### config.mk
export PLATFORM = asap7
export DESIGN_NAME = trace_sched_flat
export DESIGN_NICKNAME = d
export VERILOG_FILES = /design/src/rtl/trace_sched_if.sv /design/src/rtl/trace_sched.sv /design/src/flat_wrapper.sv
export SDC_FILE = /design/constraint.sdc
export NUM_CORES = 1
export LEC_CHECK = 0
export ABC_AREA = 1
export BUFFER_PORTS_ARGS = -buffer_cell BUFx2_ASAP7_75t_R
export CAP_MARGIN = 20
export CORE_ASPECT_RATIO = 0.8
export CORE_MARGIN = 1
export CORE_UTILIZATION = 34
export CORNER = TC
export CTS_BUF_LIST = BUFx8_ASAP7_75t_R
export DETAILED_ROUTE_END_ITERATION = 10
export HOLD_SLACK_MARGIN = 12.0
export SYNTH_ARGS = -nofsm -noshare
export SYNTH_HDL_FRONTEND = slang
export SYNTH_SLANG_ARGS = --single-unit
### constraint.sdc
# times in ps, capacitances in fF
create_clock -name clk -period 380 [get_ports clk]
set_input_delay 19 -clock clk [delete_from_list [all_inputs] [get_ports clk]]
set_output_delay 19 -clock clk [all_outputs]
set_load 2 [all_outputs]
### src/rtl/trace_sched_if.sv
// Bundle between trace_sched and its neighbours (vga_sync, tracer, renderer, trace_buffer).
// debug_height exists only when TRACE_SCHED_DBG_FILL_EN is defined.
interface trace_sched_if #(
  parameter int ADDR_W = 10,
  parameter int H_W    = 8
);
  logic              vblank;
  logic              rd_en;
  logic [ADDR_W-1:0] rd_col;
  logic              trc_start;
  logic              trc_req;
  logic [ADDR_W-1:0] trc_col;
  logic              trc_side;
  logic [H_W-1:0]    trc_height;
  logic              trc_ack;
  logic              trc_done;
  logic [ADDR_W-1:0] buf_col;
  logic              buf_we;
  logic [H_W:0]      buf_wdata;
  logic              frame_ok;
  logic              overrun;
  logic              col_err;
`ifdef TRACE_SCHED_DBG_FILL_EN
  logic [H_W-1:0]    debug_height;
`endif

  modport master (
`ifdef TRACE_SCHED_DBG_FILL_EN
    output debug_height,
`endif
    output vblank, rd_en, rd_col, trc_req, trc_col, trc_side, trc_height, trc_done,
    input  trc_start, trc_ack, buf_col, buf_we, buf_wdata, frame_ok, overrun, col_err
  );

  modport slave (
`ifdef TRACE_SCHED_DBG_FILL_EN
    input  debug_height,
`endif
    input  vblank, rd_en, rd_col, trc_req, trc_col, trc_side, trc_height, trc_done,
    output trc_start, trc_ack, buf_col, buf_we, buf_wdata, frame_ok, overrun, col_err
  );
endinterface

### src/rtl/trace_sched.sv
// Per-frame trace buffer scheduler: launches the tracer on VBLANK, arbitrates buffer access
// (renderer reads win), reports frame status. Optional debug fill: TRACE_SCHED_DBG_FILL_EN.
module trace_sched #(
  parameter int COLS   = 640,
  parameter int ADDR_W = 10,
  parameter int H_W    = 8
) (
  input  logic         clk,
  input  logic         reset,
  trace_sched_if.slave bus
);

  localparam logic [ADDR_W:0] C_COLS = (ADDR_W+1)'(COLS);
  localparam logic [ADDR_W:0] C_LAST = C_COLS - 1'b1;

  typedef enum logic [2:0] {
    S_IDLE,
    S_START,
    S_TRACE,
    S_DONE,
    S_OVR
`ifdef TRACE_SCHED_DBG_FILL_EN
    , S_FILL
`endif
  } state_t;

  state_t          r_state;
  logic            r_vblank_q;
  logic            r_primed;
  logic            r_trc_start;
  logic            r_frame_ok;
  logic            r_overrun;
  logic            r_col_err;
  logic [ADDR_W:0] r_wcnt;

  logic              w_rise;
  logic              w_fall;
  logic              w_col_ok;
  logic              w_tracer_run;
  logic              w_trc_ack;
  logic              w_buf_we;
  logic [ADDR_W-1:0] w_buf_col;
  logic [H_W:0]      w_buf_wdata;
  logic              w_wcnt_inc;
  logic [ADDR_W:0]   w_wcnt_next;

  // The first cycle after reset only loads vblank_q, so a VBLANK already in progress
  // when reset releases is not mistaken for a fresh rise.
  assign w_rise   = bus.vblank & ~r_vblank_q & r_primed;
  assign w_fall   = ~bus.vblank & r_vblank_q;
  assign w_col_ok = ({1'b0, bus.trc_col} < C_COLS);

`ifdef TRACE_SCHED_DBG_FILL_EN
  assign w_tracer_run = (bus.debug_height == '0);
`else
  assign w_tracer_run = 1'b1;
`endif

  // NOTE: every output gets a default first, so no path through the block leaves a latch.
  always_comb begin
    w_trc_ack   = 1'b0;
    w_buf_we    = 1'b0;
    w_buf_col   = bus.trc_col;
    w_buf_wdata = {bus.trc_side, bus.trc_height};
    if (bus.rd_en) begin
      w_buf_col = bus.rd_col;
    end else if (r_state == S_TRACE) begin
      w_trc_ack = bus.trc_req;
      w_buf_we  = bus.trc_req & w_col_ok;
`ifdef TRACE_SCHED_DBG_FILL_EN
    end else if (r_state == S_FILL) begin
      w_buf_col   = r_wcnt[ADDR_W-1:0];
      w_buf_wdata = {1'b0, bus.debug_height};
      w_buf_we    = 1'b1;
`endif
    end
    if (!reset) begin
      w_trc_ack   = 1'b0;
      w_buf_we    = 1'b0;
      w_buf_col   = '0;
      w_buf_wdata = '0;
    end
  end

  assign w_wcnt_inc  = w_buf_we & (r_wcnt != C_COLS);
  assign w_wcnt_next = r_wcnt + {{ADDR_W{1'b0}}, w_wcnt_inc};

  // NOTE: sequential state uses non-blocking assignments so every register samples pre-edge values.
  always_ff @(posedge clk or negedge reset) begin
    if (!reset) begin
      r_state     <= S_IDLE;
      r_vblank_q  <= 1'b0;
      r_primed    <= 1'b0;
      r_trc_start <= 1'b0;
      r_frame_ok  <= 1'b0;
      r_overrun   <= 1'b0;
      r_col_err   <= 1'b0;
      r_wcnt      <= '0;
    end else begin
      r_vblank_q <= bus.vblank;
      r_primed   <= 1'b1;
      case (r_state)
        S_IDLE: begin
          if (w_rise) begin
            r_state     <= S_START;
            r_trc_start <= w_tracer_run;
          end
        end
        S_START: begin
          r_trc_start <= 1'b0;
          r_wcnt      <= '0;
          r_overrun   <= 1'b0;
          r_col_err   <= 1'b0;
`ifdef TRACE_SCHED_DBG_FILL_EN
          r_state     <= r_trc_start ? S_TRACE : S_FILL;
`else
          r_state     <= S_TRACE;
`endif
        end
        S_TRACE: begin
          r_wcnt <= w_wcnt_next;
          if (w_trc_ack && !w_col_ok) r_col_err <= 1'b1;
          // End of VBLANK wins over a simultaneous trc_done.
          if (w_fall) begin
            r_state    <= S_OVR;
            r_overrun  <= 1'b1;
            r_frame_ok <= 1'b0;
          end else if (bus.trc_done || r_wcnt == C_COLS) begin
            r_state    <= S_DONE;
            r_frame_ok <= (w_wcnt_next == C_COLS);
          end
        end
`ifdef TRACE_SCHED_DBG_FILL_EN
        S_FILL: begin
          r_wcnt <= w_wcnt_next;
          if (w_fall) begin
            r_state    <= S_OVR;
            r_overrun  <= 1'b1;
            r_frame_ok <= 1'b0;
          end else if (w_buf_we && r_wcnt == C_LAST) begin
            r_state    <= S_DONE;
            r_frame_ok <= 1'b1;
          end
        end
`endif
        S_DONE: begin
          if (w_fall) r_state <= S_IDLE;
        end
        S_OVR: begin
          r_state <= S_IDLE;
        end
        default: r_state <= S_IDLE;
      endcase
    end
  end

  assign bus.trc_start = r_trc_start;
  assign bus.trc_ack   = w_trc_ack;
  assign bus.buf_col   = w_buf_col;
  assign bus.buf_we    = w_buf_we;
  assign bus.buf_wdata = w_buf_wdata;
  assign bus.frame_ok  = r_frame_ok;
  assign bus.overrun   = r_overrun;
  assign bus.col_err   = r_col_err;

endmodule
### src/flat_wrapper.sv
// flat-port wrapper written by rule: the top's interface ports become plain ports
module trace_sched_flat 
#(
  parameter int COLS   = 640,
  parameter int ADDR_W = 10,
  parameter int H_W    = 8
)
  (clk, reset, bus_vblank, bus_rd_en, bus_rd_col, bus_trc_req, bus_trc_col, bus_trc_side, bus_trc_height, bus_trc_done, bus_trc_start, bus_trc_ack, bus_buf_col, bus_buf_we, bus_buf_wdata, bus_frame_ok, bus_overrun, bus_col_err);
  trace_sched_if #(.ADDR_W(ADDR_W), .H_W(H_W)) bus_i ();
  input  logic clk;
  input  logic reset;
  input wire logic [$bits(bus_i.vblank)-1:0] bus_vblank;
  input wire logic [$bits(bus_i.rd_en)-1:0] bus_rd_en;
  input wire logic [$bits(bus_i.rd_col)-1:0] bus_rd_col;
  input wire logic [$bits(bus_i.trc_req)-1:0] bus_trc_req;
  input wire logic [$bits(bus_i.trc_col)-1:0] bus_trc_col;
  input wire logic [$bits(bus_i.trc_side)-1:0] bus_trc_side;
  input wire logic [$bits(bus_i.trc_height)-1:0] bus_trc_height;
  input wire logic [$bits(bus_i.trc_done)-1:0] bus_trc_done;
  output wire logic [$bits(bus_i.trc_start)-1:0] bus_trc_start;
  output wire logic [$bits(bus_i.trc_ack)-1:0] bus_trc_ack;
  output wire logic [$bits(bus_i.buf_col)-1:0] bus_buf_col;
  output wire logic [$bits(bus_i.buf_we)-1:0] bus_buf_we;
  output wire logic [$bits(bus_i.buf_wdata)-1:0] bus_buf_wdata;
  output wire logic [$bits(bus_i.frame_ok)-1:0] bus_frame_ok;
  output wire logic [$bits(bus_i.overrun)-1:0] bus_overrun;
  output wire logic [$bits(bus_i.col_err)-1:0] bus_col_err;
  assign bus_i.vblank = bus_vblank;
  assign bus_i.rd_en = bus_rd_en;
  assign bus_i.rd_col = bus_rd_col;
  assign bus_i.trc_req = bus_trc_req;
  assign bus_i.trc_col = bus_trc_col;
  assign bus_i.trc_side = bus_trc_side;
  assign bus_i.trc_height = bus_trc_height;
  assign bus_i.trc_done = bus_trc_done;
  assign bus_trc_start = bus_i.trc_start;
  assign bus_trc_ack = bus_i.trc_ack;
  assign bus_buf_col = bus_i.buf_col;
  assign bus_buf_we = bus_i.buf_we;
  assign bus_buf_wdata = bus_i.buf_wdata;
  assign bus_frame_ok = bus_i.frame_ok;
  assign bus_overrun = bus_i.overrun;
  assign bus_col_err = bus_i.col_err;
  trace_sched #(.COLS(COLS), .ADDR_W(ADDR_W), .H_W(H_W)) u_core (.clk(clk), .reset(reset), .bus(bus_i));
endmodule
# After elaboration in Yosys (flattened, before gate mapping)
# Index checks and enable logic that the tools add are counted.
[totals]
inputBits = 35
regBits = 20
output_inout_bits = 25
[classes]
eq_ne = 11
mux = 23
magnitude_cmp = 1
n_addsub = 1
bitwise_logic = 7
reduce_logical = 12
[op_table]
columns = ["operator", "n"]
rows = [
  ["11-bit by 10-bit equality test with 1-bit output, second input constant", 2],
  ["11-bit one-hot mux with 2 select lines", 1],
  ["10-bit 2-to-1 mux", 2],
  ["3-bit 2-to-1 mux", 4],
  ["3-bit one-hot mux with 4 select lines", 1],
  ["11-bit by 1-bit adder with 11-bit output", 1],
  ["1-bit 2-to-1 mux", 11],
  ["11-bit by 10-bit != test with 1-bit output, second input constant", 1],
  ["10-bit < comparator, second input constant", 1],
  ["9-bit 2-to-1 mux", 1],
  ["2-bit AND reduction", 4],
  ["3-bit by 2-bit equality test with 1-bit output, second input constant", 2],
  ["2-bit by 1-bit != test with 1-bit output, second input constant", 3],
  ["1-bit one-hot mux with 2 select lines", 3],
  ["2-bit nonzero test", 3],
  ["1-bit AND", 5],
  ["3-bit by 1-bit equality test with 1-bit output, second input constant", 1],
  ["3-bit zero test", 1],
  ["3-bit by 2-bit != test with 1-bit output, second input constant", 1],
  ["3-bit AND reduction", 1],
  ["2-bit != test, second input constant", 1],
  ["1-bit NOT", 2],
  ["1-bit logical AND", 1],
  ["1-bit zero test", 1],
  ["1-bit logical OR", 1],
]

# Logic depth before layout (Yosys ltp)
# Gate-level depths: netlist (run 1).
[depth]
depth_word = 10
ltp_mapped = 12
ltp_nobuf = 12

# Worst setup path after synthesis (run 1)
# Ideal clock, no wire load.
[synth_path]
kind = "reg2reg"
start = "register u_core.r_state[2]"
end = "register u_core.r_frame_ok, in the netlist u_core.bus.frame_ok"
n_path_buf = 0
arrival_ps = 298.1
stages_incl_launch_ff = 9
synth_period_minus_slack_ps = 321.5
required_ps = 356.6
path_slack_ps = 58.5
cell_sequence = "DFFASRHQNx1 -> NAND3x2 -> NOR3x2 -> NAND3x2 -> NOR3x2 -> NAND3x1 -> XNOR2x1 -> NAND2x1 -> OAI21x1"
[synth_via]
elab_chain_cells = 9
elab_cells_between_ends = 10
cone_classes = "add/sub: 1; eq/ne: 2; mux: 5; bitwise: 1; reduce/logical: 1"
[synth_rtl]
columns = ["element", "line_no", "source"]
rows = [
  ["from (decl)", "trace_sched.sv:27", "state_t r_state;"],
  ["from (signal assigned)", "trace_sched.sv:91", "r_state <= S_IDLE;"],
  ["from (signal assigned)", "trace_sched.sv:105", "r_state <= S_START;"],
  ["from (signal assigned)", "trace_sched.sv:117", "r_state <= S_TRACE;"],
  ["3-bit by 2-bit equality test with 1-bit output", "trace_sched.sv:67", "end else if (r_state == S_TRACE) begin"],
  ["1-bit 2-to-1 mux", "trace_sched.sv:67", ""],
  ["1-bit 2-to-1 mux", "trace_sched.sv:65", "if (bus.rd_en) begin"],
  ["1-bit 2-to-1 mux", "trace_sched.sv:77", "if (!reset) begin"],
  ["net bus_buf_we", "flat_wrapper.sv:23", "output wire logic [$bits(bus_i.buf_we)-1:0] bus_buf_we;"],
  ["1-bit AND", "trace_sched.sv:85", "assign w_wcnt_inc = w_buf_we & (r_wcnt != C_COLS);"],
  ["11-bit by 1-bit adder with 11-bit output", "trace_sched.sv:86", "assign w_wcnt_next = r_wcnt + {{ADDR_W{1'b0}}, w_wcnt_inc};"],
  ["11-bit by 10-bit equality test with 1-bit output", "trace_sched.sv:130", "r_frame_ok <= (w_wcnt_next == C_COLS);"],
  ["1-bit 2-to-1 mux", "trace_sched.sv:128", "end else if (bus.trc_done || r_wcnt == C_COLS) begin"],
  ["1-bit 2-to-1 mux", "trace_sched.sv:124", "if (w_fall) begin"],
  ["to (signal assigned)", "trace_sched.sv:130", ""],
  ["to (decl)", "trace_sched.sv:31", "logic r_frame_ok;"],
]
# The timed path passes the listed nets, and every way through them passes these cells. The select of a mux whose other input is x is not followed.
# A chain may end at the register's enable or synchronous reset.

# Worst setup path after layout (run 1)
[layout_path]
start = "register u_core.r_state[2]"
end = "register u_core.r_frame_ok, in the netlist u_core.bus.frame_ok"
[layout_via]
elab_chain_cells = 9
elab_cells_between_ends = 10
cone_classes = "add/sub: 1; eq/ne: 2; mux: 5; bitwise: 1; reduce/logical: 1"
[layout_rtl]
columns = ["element", "line_no"]
rows = [
  ["3-bit by 2-bit equality test with 1-bit output (*)", "trace_sched.sv:67, trace_sched.sv:102"],
  ["1-bit 2-to-1 mux", "trace_sched.sv:67"],
  ["1-bit 2-to-1 mux", "trace_sched.sv:65"],
  ["1-bit 2-to-1 mux", "trace_sched.sv:77"],
  ["1-bit AND", "trace_sched.sv:85"],
  ["11-bit by 1-bit adder with 11-bit output", "trace_sched.sv:86"],
  ["11-bit by 10-bit equality test with 1-bit output", "trace_sched.sv:130"],
  ["1-bit 2-to-1 mux", "trace_sched.sv:128"],
  ["1-bit 2-to-1 mux", "trace_sched.sv:124"],
]
# Mark *: on every way between the ends. The rest lies on a longest branch, timed or not. The select of a mux whose other input is x is not followed.

==> results of run 1 <==
## area by class of cell
cell class	count	area, sq um	share of cell area (%)
flip-flops and latches	20	7.58	24.7
clock buffers	4	0.700	2.28
well taps	52	1.52	4.95
repair buffers	66	4.87	15.9
tie cells	21	0.919	3.00
multi-input cells	118	13.7	44.6
inverters	31	1.40	4.56
## how the worst max path moves through the flow
stage,to,cells past startpoint
floorplan,u_core.bus.frame_ok,8
detailed placement,u_core.bus.frame_ok,9
global placement,u_core.bus.frame_ok,9
finish,u_core.bus.frame_ok,8
global route,u_core.bus.frame_ok,9
CTS,u_core.bus.frame_ok,8
## cells in the mapped netlist
master | instances | area share (%)
INVx4_ASAP7_75t_R | 1 | 0.38
AND3x1_ASAP7_75t_R | 6 | 2.3
INVx1_ASAP7_75t_R | 30 | 5.7
XOR2x2_ASAP7_75t_R | 3 | 2.1
NAND2x1_ASAP7_75t_R | 12 | 4.6
XNOR2x1_ASAP7_75t_R | 1 | 0.76
OAI21x1_ASAP7_75t_R | 5 | 2.5
XOR2x1_ASAP7_75t_R | 2 | 1.5
OA22x2_ASAP7_75t_R | 1 | 0.63
OAI22x1_ASAP7_75t_R | 3 | 1.9
AO21x1_ASAP7_75t_R | 3 | 1.1
NOR3x1_ASAP7_75t_R | 4 | 2.8
TIEHIx1_ASAP7_75t_R | 1 | 0.19
DFFASRHQNx1_ASAP7_75t_R | 20 | 33
NOR2x1_ASAP7_75t_R | 19 | 7.2
AOI21x1_ASAP7_75t_R | 4 | 2.0
BUFx2_ASAP7_75t_R | 5 | 1.6
AO32x1_ASAP7_75t_R | 3 | 1.5
AO22x1_ASAP7_75t_R | 5 | 2.8
OR3x1_ASAP7_75t_R | 1 | 0.38
AO22x2_ASAP7_75t_R | 1 | 0.63
XNOR2x2_ASAP7_75t_R | 1 | 0.70
NAND2x2_ASAP7_75t_R | 1 | 0.63
NOR3x2_ASAP7_75t_R | 2 | 2.5
AND2x2_ASAP7_75t_R | 10 | 3.8
NAND3x2_ASAP7_75t_R | 2 | 2.5
NAND3x1_ASAP7_75t_R | 6 | 4.2
OA21x2_ASAP7_75t_R | 23 | 10
## registers in the layout, indices dropped and copies added, names as in the netlist
| signal | cells |
|---|---|
| u_core.r_wcnt | 11 |
| u_core.r_state | 3 |
| u_core.bus.col_err | 1 |
| u_core.bus.frame_ok | 1 |
| u_core.bus.overrun | 1 |
| u_core.bus.trc_start | 1 |
| u_core.r_primed | 1 |
| u_core.r_vblank_q | 1 |
## critical path: stages (launching register included)
cell	delay, ps
DFFASRHQNx1_ASAP7_75t_R	86
NAND3x2_ASAP7_75t_R	51
NOR3x2_ASAP7_75t_R	30
NAND3x2_ASAP7_75t_R	37
NOR3x2_ASAP7_75t_R	30
NAND3x1_ASAP7_75t_R	23
XNOR2x1_ASAP7_75t_R	29
NAND2x1_ASAP7_75t_R	14
OAI21x1_ASAP7_75t_R	12
## through the flow
stage	worst slack, ps	hold slack, ps
after global placement	51.5	27.5
after floorplan	58.5	-2.16
final	46.2	10.5
after global routing	31.6	12.6
after CTS	47.6	12.8
after detailed placement	47.3	27.7
## kinds of logic after synthesis
kind of cell | count (synthesis)
and+or+nand+nor | 63
buffers and inverters | 36
AOI/OAI and AO/OA | 48
other | 1
xor gates and xnor gates | 7
DFF | 20
## where the power goes
| group | internal, W | switching (W) | leakage (nW) |
|---|---|---|---|
| Clock | 0.0000356 | 0.0000200 | 0.955 |
| Combinational | 0.0000471 | 0.0000678 | 18.5 |
| Sequential | 0.0000543 | 0.0000104 | 3.00 |
## placed cells by master (no fill, tap or decap)
cell type                instances
AO22x2_ASAP7_75t_R               1
BUFx8_ASAP7_75t_R                4
XNOR2x2_ASAP7_75t_R              1
NAND3x1_ASAP7_75t_R              6
NOR3x2_ASAP7_75t_R               2
TIEHIx1_ASAP7_75t_R             21
DFFASRHQNx1_ASAP7_75t_R         20
NAND2x2_ASAP7_75t_R              1
NAND3x2_ASAP7_75t_R              2
AO21x1_ASAP7_75t_R               3
AO22x1_ASAP7_75t_R               5
NOR3x1_ASAP7_75t_R               4
OR3x1_ASAP7_75t_R                1
XOR2x1_ASAP7_75t_R               2
NOR2x1_ASAP7_75t_R              19
NAND2x1_ASAP7_75t_R             12
AND3x1_ASAP7_75t_R               6
AO32x1_ASAP7_75t_R               3
INVx1_ASAP7_75t_R               30
BUFx3_ASAP7_75t_R                4
XOR2x2_ASAP7_75t_R               3
AOI21x1_ASAP7_75t_R              4
OAI22x1_ASAP7_75t_R              3
OAI21x1_ASAP7_75t_R              5
OA21x2_ASAP7_75t_R              23
BUFx2_ASAP7_75t_R               62
OA22x2_ASAP7_75t_R               1
INVx4_ASAP7_75t_R                1
AND2x2_ASAP7_75t_R              10
XNOR2x1_ASAP7_75t_R              1
## metal layers
metal | track usage, % | up-vias
M7 | 0 | -
M6 | 0 | 0
M1 | - | 712
M2 | 14.9 | 926
M3 | 9.80 | 97
M5 | 1.40 | 0
M4 | 2.61 | 9
## timing repair
action,CTS,global route
hold buffers,3,0
hold endpoints to repair,1,0
setup endpoints to repair,0,0
==> out/qor.tcl, run 1 <==
set qor(run_status) {finished clean}
set qor(ys_seq_elements) 20
set qor(initialDrtViolationCount) 5
set qor(resized_cells_post_cts) 0
set qor(synth-compound-area-share_pct) 23.4
set qor(final_max_slew_viol_count) 0
set qor(nNetsFinal) 296
set qor(worstSkewPairLatency_ps) 46
set qor(critPathLaunchType) {flip-flop}
set qor(synth_comb_area_leader) {simple AND/OR/NAND/NOR gates}
set qor(reg2reg_slack_ps) 46
set qor(diodes) 0
set qor(grt_start_max_net_pins) 40
set qor(rr_worst_depth) 8
set qor(clk_path_buf_depth) 2
set qor(worstHoldPathType) {primary input to asynchronous set/reset pin}
set qor(timing.max_slew.rel_slack_pct) 68.4
set qor(post-route-drc-count) 0
set qor(criticalPathCategory) {flip-flop to flip-flop}
set qor(die_wd_microns) 11.2
set qor(path_clk_slew_ps) 17
set qor(synth_simple_gate_area_share_pct) 30.8
set qor(final_antenna_net_count) 0
set qor(tightestPinTransition_ps) 101
set qor(required_ps) 407
set qor(post_synth_num_cell_types) 28
set qor(htreeDepth) 1
set qor(via_count_of_the_first_global_routing_pass) 1653
set qor(routed_wirelength_microns) 485
set qor(floorplan.core_area_sq_um) 64.4
set qor(design_power_total_w) 0.000235
set qor(track_usage_pct) 5.84
set qor(timing.rr.start) {u_core.r_state[2]}
set qor(worst-path-max-fanout) 8
set qor(clock.fmax_mhz) 3000
set qor(wire_length_on_m2_microns) 218
set qor(setup_buffers_after_cts) 0
set qor(final_cell_count_no_fill) 312
set qor(critical_path.reg2reg.endpoint) {u_core.bus.frame_ok}
set qor(gp_congestion) 0.487
set qor(synth_seq_area_share_pct) 32.9
set qor(numCtsBuffers) 3
set qor(post_drt_wl_per_cell_microns) 1.55
set qor(cp-end-kind) {flip-flop}
set qor(io-pin-count) 60
set qor(synth_fa_ha_area_share_pct) 0
set qor(areaGrowthSynthToFinish_pct) 32.9
set qor(routed_via_density) 5.59
set qor(die_h_microns) 9.37
set qor(finalClockSkew_ps) 2.58
set qor(setup_viol_count_final) 0
set qor(final_core_util_pct) 47.6
set qor(dpl_cell_area_sq_um) 29.7
set qor(dp.final_hpwl_microns) 408
set qor(fill_cell_count) 345
set qor(first_pass_grt_wire_length_microns) 790
set qor(wl_m3_microns) 188
set qor(die_area_sq_um) 105
set qor(i_o_buffers) 59
set qor(vdd_ir_drop_max_mv) 2.53
set qor(final_min_period_over_clock_period_pct) 87.9
set qor(grt_overflow) 0
set qor(top_signal_layer_used) {M5}
set qor(cap_violations) 0
set qor(cts_root_buffer) {BUFx8_ASAP7_75t_R}
set qor(layout-drive-gt1-share_pct) 44.2
set qor(final-hold-violation-count) 0
set qor(synth-xor-area-share_pct) 5.06
set qor(route.m4.wl_microns) 69
set qor(via_count) 1744
set qor(post_synth.cell_area_avg_sq_um) 0.132
set qor(tritoncts) {built}
set qor(drt_first_pass_iters) 2
set qor(clock_sink_count) 20
set qor(post-place-cells) 305
set qor(yosys_warnings) 1
set qor(power.density_nw_per_um2) 7670
set qor(grt_setup_unrepaired) {false}
set qor(synthesis.instances) 175
set qor(arrival_ps) 361
set qor(p_leak_nw) 22.5
set qor(syn-cell-area_sq_um) 23.1
set qor(timing.setup.tns_ps) 0
set qor(floorplan.initialDensity_pct) 35.8
set qor(stdcell_area_sq_um) 30.7
set qor(placementRows) 26
set qor(final.min_clock_period_ps) 334
set qor(timing.critical_path.from) {u_core.r_state[2]}
Power figures use the tool's default switching activity.
==> run 2, diff against run 1 <==
--- a/config.mk
+++ b/config.mk
@@ -5,7 +5,6 @@
 export SDC_FILE = /design/constraint.sdc
 export NUM_CORES = 1
 export LEC_CHECK = 0
-export ABC_AREA = 1
 export BUFFER_PORTS_ARGS = -buffer_cell BUFx2_ASAP7_75t_R
 export CAP_MARGIN = 20
 export CORE_ASPECT_RATIO = 0.8
==> out/qor.tcl, run 2 <==
set qor(vdd_ir_drop_max_mv) 3.83
set qor(power.density_nw_per_um2) 8010
set qor(final_min_period_over_clock_period_pct) 87.2
set qor(post-route-drc-count) 0
set qor(tritoncts) {built}
set qor(die_h_microns) 9.13
set qor(yosysMostFrequentCell) {AND2x2_ASAP7_75t_R}
set qor(post_drt_wl_per_cell_microns) 1.56
set qor(worstSkewPairLatency_ps) 45
set qor(finalClockSkew_ps) 2.54
set qor(critical-path-top-cell-by-count) {OR5x1_ASAP7_75t_R}
set qor(criticalPathCategory) {flip-flop to flip-flop}
set qor(wire_length_on_m2_microns) 217
set qor(yosys_warnings) 1
set qor(setup_viol_count_final) 0
set qor(ys_top_cells_by_count) {AND2x2_ASAP7_75t_R, AO21x1_ASAP7_75t_R, DFFASRHQNx1_ASAP7_75t_R}
set qor(gp_congestion) 0.524
set qor(floorplan.initialDensity_pct) 34.8
set qor(htreeDepth) 1
set qor(post-synth-top-area-fraction_pct) 35.0
set qor(worstHoldPathType) {primary input to asynchronous set/reset pin}
set qor(final.min_clock_period_ps) 331
set qor(clock_sink_count) 20
set qor(arrival_ps) 370
set qor(route.m4.wl_microns) 39
set qor(routed_via_density) 5.85
set qor(postSynth.asyncResetShare_pct) 100
set qor(cts_root_buffer) {BUFx8_ASAP7_75t_R}
set qor(synthesis.instances) 177
set qor(timing.max_slew.rel_slack_pct) 65.8
set qor(drt_first_pass_iters) 3
set qor(numCtsBuffers) 3
set qor(design_power_total_w) 0.000228
set qor(grt_overflow) 0
set qor(final_antenna_net_count) 0
set qor(critPathLaunchType) {flip-flop}
set qor(worst-path-max-fanout) 5
set qor(post_synth_num_cell_types) 28
set qor(areaGrowthSynthToFinish_pct) 31.5
set qor(required_ps) 419
set qor(clk_path_buf_depth) 2
set qor(ys_dominant_reg_cell) {DFFASRHQNx1_ASAP7_75t_R}
set qor(wl_m3_microns) 197
set qor(largest_register) {u_core.r_wcnt}
set qor(cp-end-kind) {flip-flop}
set qor(cpMaxStageDelayCell) {DFFASRHQNx1_ASAP7_75t_R}
set qor(nNetsFinal) 290
set qor(crit_path_max_incr_delay_ps) 71
set qor(mostFrequentLayoutCells) {BUFx2_ASAP7_75t_R, AND2x2_ASAP7_75t_R, TIEHIx1_ASAP7_75t_R}
set qor(timing.setup.tns_ps) 0
set qor(via_count) 1789
set qor(largest_register_ff_count) 11
set qor(die_wd_microns) 10.9
set qor(io-pin-count) 60
set qor(grt_start_max_net_pins) 40
set qor(synthTopCellsByArea) {DFFASRHQNx1_ASAP7_75t_R, AND2x2_ASAP7_75t_R, AO21x1_ASAP7_75t_R}
set qor(path_clk_slew_ps) 17
set qor(dp.final_hpwl_microns) 382
set qor(diodes) 0
set qor(resized_cells_post_cts) 0
set qor(clock.fmax_mhz) 3020
set qor(via_count_of_the_first_global_routing_pass) 1573
set qor(run_status) {finished clean}
set qor(syn-cell-area_sq_um) 21.6
set qor(post_synth.cell_area_avg_sq_um) 0.122
set qor(largestRegisters) {u_core.r_wcnt x11, u_core.r_state x3}
set qor(final_max_slew_viol_count) 0
set qor(i_o_buffers) 59
set qor(layout-drive-gt1-share_pct) 46.5
set qor(first_pass_grt_wire_length_microns) 783
set qor(cap_violations) 0
set qor(tightestPinTransition_ps) 109
set qor(placementRows) 26
set qor(grt_setup_unrepaired) {false}
set qor(mostFrequentLayoutCell) {BUFx2_ASAP7_75t_R}
set qor(setup_buffers_after_cts) 0
set qor(die_area_sq_um) 99.7
set qor(floorplan.core_area_sq_um) 62.2
set qor(final-hold-violation-count) 0
set qor(routed_wirelength_microns) 477
set qor(initialDrtViolationCount) 58
set qor(track_usage_pct) 5.90
set qor(yosys.area.top_type) {DFFASRHQNx1_ASAP7_75t_R}
set qor(synth_seq_area_share_pct) 35.0
set qor(p_leak_nw) 21.3
set qor(ys_seq_elements) 20
set qor(path_cells) {INVx2 > OR5x1 > OR4x1 > OR5x1 > OA211x2 > AO221x1}
-- run 2: changes by cell type after synthesis, moves of 5 or more --
cell | previous run | this run
NOR2x1_ASAP7_75t_R | 19 | 9
BUFx2_ASAP7_75t_R | 5 | 11
OR3x1_ASAP7_75t_R | 1 | 6
INVx1_ASAP7_75t_R | 30 | 18
AO21x1_ASAP7_75t_R | 3 | 20
OR4x1_ASAP7_75t_R | 0 | 6
AND2x2_ASAP7_75t_R | 10 | 34
OA21x2_ASAP7_75t_R | 23 | 9
NAND3x1_ASAP7_75t_R | 6 | 1
NAND2x1_ASAP7_75t_R | 12 | 6
AO22x1_ASAP7_75t_R | 5 | 0
-- run 2: worst paths after layout --
kind	startpoint	end	slack, ps	cells after the start
worst max-delay path	u_core.r_state[0]	u_core.r_wcnt[10]	49	6
max in group asynchronous	reset	u_core.r_wcnt[2]	331	3
worst min-delay path	reset	u_core.r_wcnt[5]	14	3
worst min register to register	u_core.bus.trc_start	u_core.bus.trc_start	58	1
min in group clk	bus_vblank	u_core.r_vblank_q	15	3
worst max register to register	u_core.r_state[0]	u_core.r_wcnt[10]	49	6
-- run 2: power by group --
group          leakage (nW)  internal, W  switching (W)   total, W
registers              3.01    0.0000589      0.0000149  0.0000738
clock network         0.793    0.0000280      0.0000212  0.0000491
logic                  17.5    0.0000506      0.0000544   0.000105
-- run 2: stage by stage --
stage	instance area [sq um]	instances	setup WS, ps	hold WS [ps]	utilization (%)
2_1_floorplan	22.5	197	40.1	-2.16	-
3_3_place_gp	27.6	299	54.8	30.3	44.5
3_5_place_dp	27.6	299	51.0	30.1	44.5
4_1_cts	28.5	306	48.1	14.5	45.8
5_1_grt	28.5	306	41.2	15.5	45.8
6_report	28.5	306	48.8	14.0	45.8
-- run 2: worst max-delay path: cells and delay by family (launching register included) --
family | cells | cell delay (ps)
AOI/OAI and AO/OA | 2 | 71
buffers and inverters | 1 | 12
and+or+nand+nor | 3 | 170
DFF | 1 | 71
-- run 2: cell type report --
class | count | area, sq um
multi-input cells | 125 | 12.2
tie cells | 21 | 0.919
flip-flops and latches | 20 | 7.58
well taps | 52 | 1.52
repair buffers | 65 | 4.78
inverters | 19 | 0.846
fillers | 332 | 33.7
clock inverters | 1 | 0.0729
clock buffers | 3 | 0.525
-- run 2: cell families (layout without fill, tap and decap cells) --
logic type	Yosys count	after routing	synth area share [%]
flops	20	20	35.0
compound gates	44	44	21.6
simple gates	81	81	34.8
buf+inv	31	88	8.29
other cells	1	21	0.202
-- run 2: routing by layer --
layer  share of wire [%]  GRT usage [%]
M5                   4.8           1.33
M2                    45           15.0
M7                     0              0
M4                   8.2           2.27
M6                     0              0
M3                    41           10.3
-- run 2: what timing repair did --
action | CTS | global route
endpoints found under the setup margin | 0 | 0
hold buffers | 3 | 0
hold endpoints to repair | 22 | 0
==> run 3, diff against run 2 <==
--- a/config.mk
+++ b/config.mk
@@ -14,6 +14,7 @@
 export CTS_BUF_LIST = BUFx8_ASAP7_75t_R
 export DETAILED_ROUTE_END_ITERATION = 10
 export HOLD_SLACK_MARGIN = 12.0
+export RECOVER_POWER = 100
 export SYNTH_ARGS = -nofsm -noshare
 export SYNTH_HDL_FRONTEND = slang
 export SYNTH_SLANG_ARGS = --single-unit
==> out/qor.tcl, run 3 (synthesized netlist as in run 2, its figures left out) <==
set qor(run_status) {finished clean}
set qor(htreeDepth) 1
set qor(setup_viol_count_final) 0
set qor(dpl_cell_area_sq_um) 27.6
set qor(drt_first_pass_iters) 3
set qor(i_o_buffers) 59
set qor(final_antenna_net_count) 0
set qor(diodes) 0
set qor(areaGrowthSynthToFinish_pct) 31.4
set qor(routed_wirelength_microns) 478
set qor(floorplan.initialDensity_pct) 34.8
set qor(io-pin-count) 60
set qor(mostFrequentLayoutCells) {BUFx2_ASAP7_75t_R, AND2x2_ASAP7_75t_R, TIEHIx1_ASAP7_75t_R}
set qor(cpMaxStageDelayCell) {DFFASRHQNx1_ASAP7_75t_R}
set qor(critPathLaunchType) {flip-flop}
set qor(grt_setup_unrepaired) {false}
set qor(worstSkewPairLatency_ps) 45
set qor(criticalPathCategory) {flip-flop to flip-flop}
set qor(grt_start_max_net_pins) 40
set qor(post-route-drc-count) 0
set qor(vdd_ir_drop_max_mv) 3.82
set qor(largestRegisters) {u_core.r_wcnt x11, u_core.r_state x3}
set qor(final_cell_count_no_fill) 306
set qor(arrival_ps) 370
set qor(die_h_microns) 9.13
set qor(die_wd_microns) 10.9
set qor(mostFrequentLayoutCell) {BUFx2_ASAP7_75t_R}
set qor(post_drt_wl_per_cell_microns) 1.56
set qor(reg2reg_slack_ps) 49
set qor(p_leak_nw) 21.2
set qor(fill_cell_count) 332
set qor(dp.final_hpwl_microns) 382
set qor(required_ps) 419
set qor(clk_path_buf_depth) 2
set qor(final_min_period_over_clock_period_pct) 87.1
set qor(via_count) 1789
set qor(cp-end-kind) {flip-flop}
set qor(die_area_sq_um) 99.7
set qor(finalClockSkew_ps) 2.53
set qor(power.density_nw_per_um2) 8010
set qor(final.min_clock_period_ps) 331
set qor(final-hold-violation-count) 0
set qor(routed_via_density) 5.85
set qor(worstHoldPathType) {primary input to flip-flop}
set qor(placementRows) 26
set qor(timing.max_slew.rel_slack_pct) 52.8
set qor(cts_root_buffer) {BUFx8_ASAP7_75t_R}
set qor(multi_input_area_sq_um) 12.2
set qor(wp_buf_inv) 1
set qor(final_max_slew_viol_count) 0
set qor(gp_congestion) 0.524
set qor(worst_path_dominant_cell_family) {simple AND/OR/NAND/NOR gates}
set qor(ff_latch_area_sq_um) 7.58
set qor(clock.fmax_mhz) 3020
set qor(cap_violations) 0
set qor(clock_sink_count) 20
set qor(floorplan.core_area_sq_um) 62.2
set qor(stdcell_area_sq_um) 28.4
set qor(path_clk_slew_ps) 17
set qor(tritoncts) {built}
set qor(initialDrtViolationCount) 54
set qor(setup_buffers_after_cts) 0
set qor(tightestPinTransition_ps) 151
set qor(nNetsFinal) 290
set qor(path_cells) {INVx2 > OR5x1 > OR4x1 > OR5x1 > OA211x2 > AO221x1}
set qor(first_pass_grt_wire_length_microns) 783
set qor(layout-drive-gt1-share_pct) 46.5
set qor(via_count_of_the_first_global_routing_pass) 1573
set qor(crit_path_max_incr_delay_ps) 71
set qor(grt_overflow) 0
set qor(timing.setup.tns_ps) 0
set qor(largest_register_ff_count) 11
set qor(critical-path-top-cell-by-count) {OR5x1_ASAP7_75t_R}
set qor(largest_register) {u_core.r_wcnt}
set qor(numCtsBuffers) 3
set qor(worst-path-max-fanout) 5
set qor(final_core_util_pct) 45.7
set qor(track_usage_pct) 5.90
set qor(post-place-cells) 299
run 3: changes by cell type in the layout (fill, tap and decap cells not counted):
cell	previous run	this run
BUFx2_ASAP7_75t_R	62	64
BUFx3_ASAP7_75t_R	3	1
run 3: power by group:
group          switching, W  internal [W]  leakage, nW  total (W)
sequential        0.0000149     0.0000589         3.01  0.0000738
combinational     0.0000543     0.0000505         17.4   0.000105
clock             0.0000212     0.0000280        0.793  0.0000492
total             0.0000904      0.000137         21.2   0.000228
run 3: path summary, 6_finish.rpt:
path / depth (start not counted) / to / from
worst max-delay path: 6 / u_core.r_wcnt[10] / u_core.r_state[0]
worst min-delay path: 3 / u_core.r_vblank_q / bus_vblank
worst max register to register: 6 / u_core.r_wcnt[10] / u_core.r_state[0]
worst min register to register: 1 / u_core.bus.trc_start / u_core.bus.trc_start
max in group asynchronous: 3 / u_core.r_wcnt[2] / reset
min in group asynchronous: 3 / u_core.r_wcnt[5] / reset
run 3: per-stage QoR:
stage / hold WS (ps) / setup WS (ps) / total power (W)
after floorplan: -2.16 / 40.1 / 0.000160
after global placement: 30.3 / 54.8 / 0.000180
after detailed placement: 30.1 / 51.0 / 0.000180
after CTS: 14.5 / 48.1 / 0.000230
after global routing: 15.5 / 40.9 / 0.000238
final: 15.0 / 48.9 / 0.000228
run 3: worst reg2reg max path: cells and delay by family (launching register included):
family                 cells  stage delay [ps]
AO/OA/AOI/OAI              2               71
flip-flops                 1               71
buffers and inverters      1               12
AND/OR/NAND/NOR            3              170
run 3: metal layers:
layer	track usage, %	wire (microns)	share of wire [%]
M2	15.0	217	45
M3	10.3	198	41
M4	2.27	39	8.2
M5	1.33	23	4.8
M6	0	0	0
M7	0	0	0
run 3: what timing repair did:
| item | 4_1_cts | 5_1_grt |
|---|---|---|
| hold buffers | 3 | 0 |
| gates resized for setup | 0 | 0 |
| hold endpoints to repair | 22 | 0 |
run 3: cell type report:
cell class | count | area share [%]
clock buffer | 3 | 1.85
clock inverter | 1 | 0.256
inverter | 19 | 2.97
multi-input combinational | 125 | 43.0
sequential | 20 | 26.7
tap | 52 | 5.33
tie | 21 | 3.23
timing repair buffer | 65 | 16.7
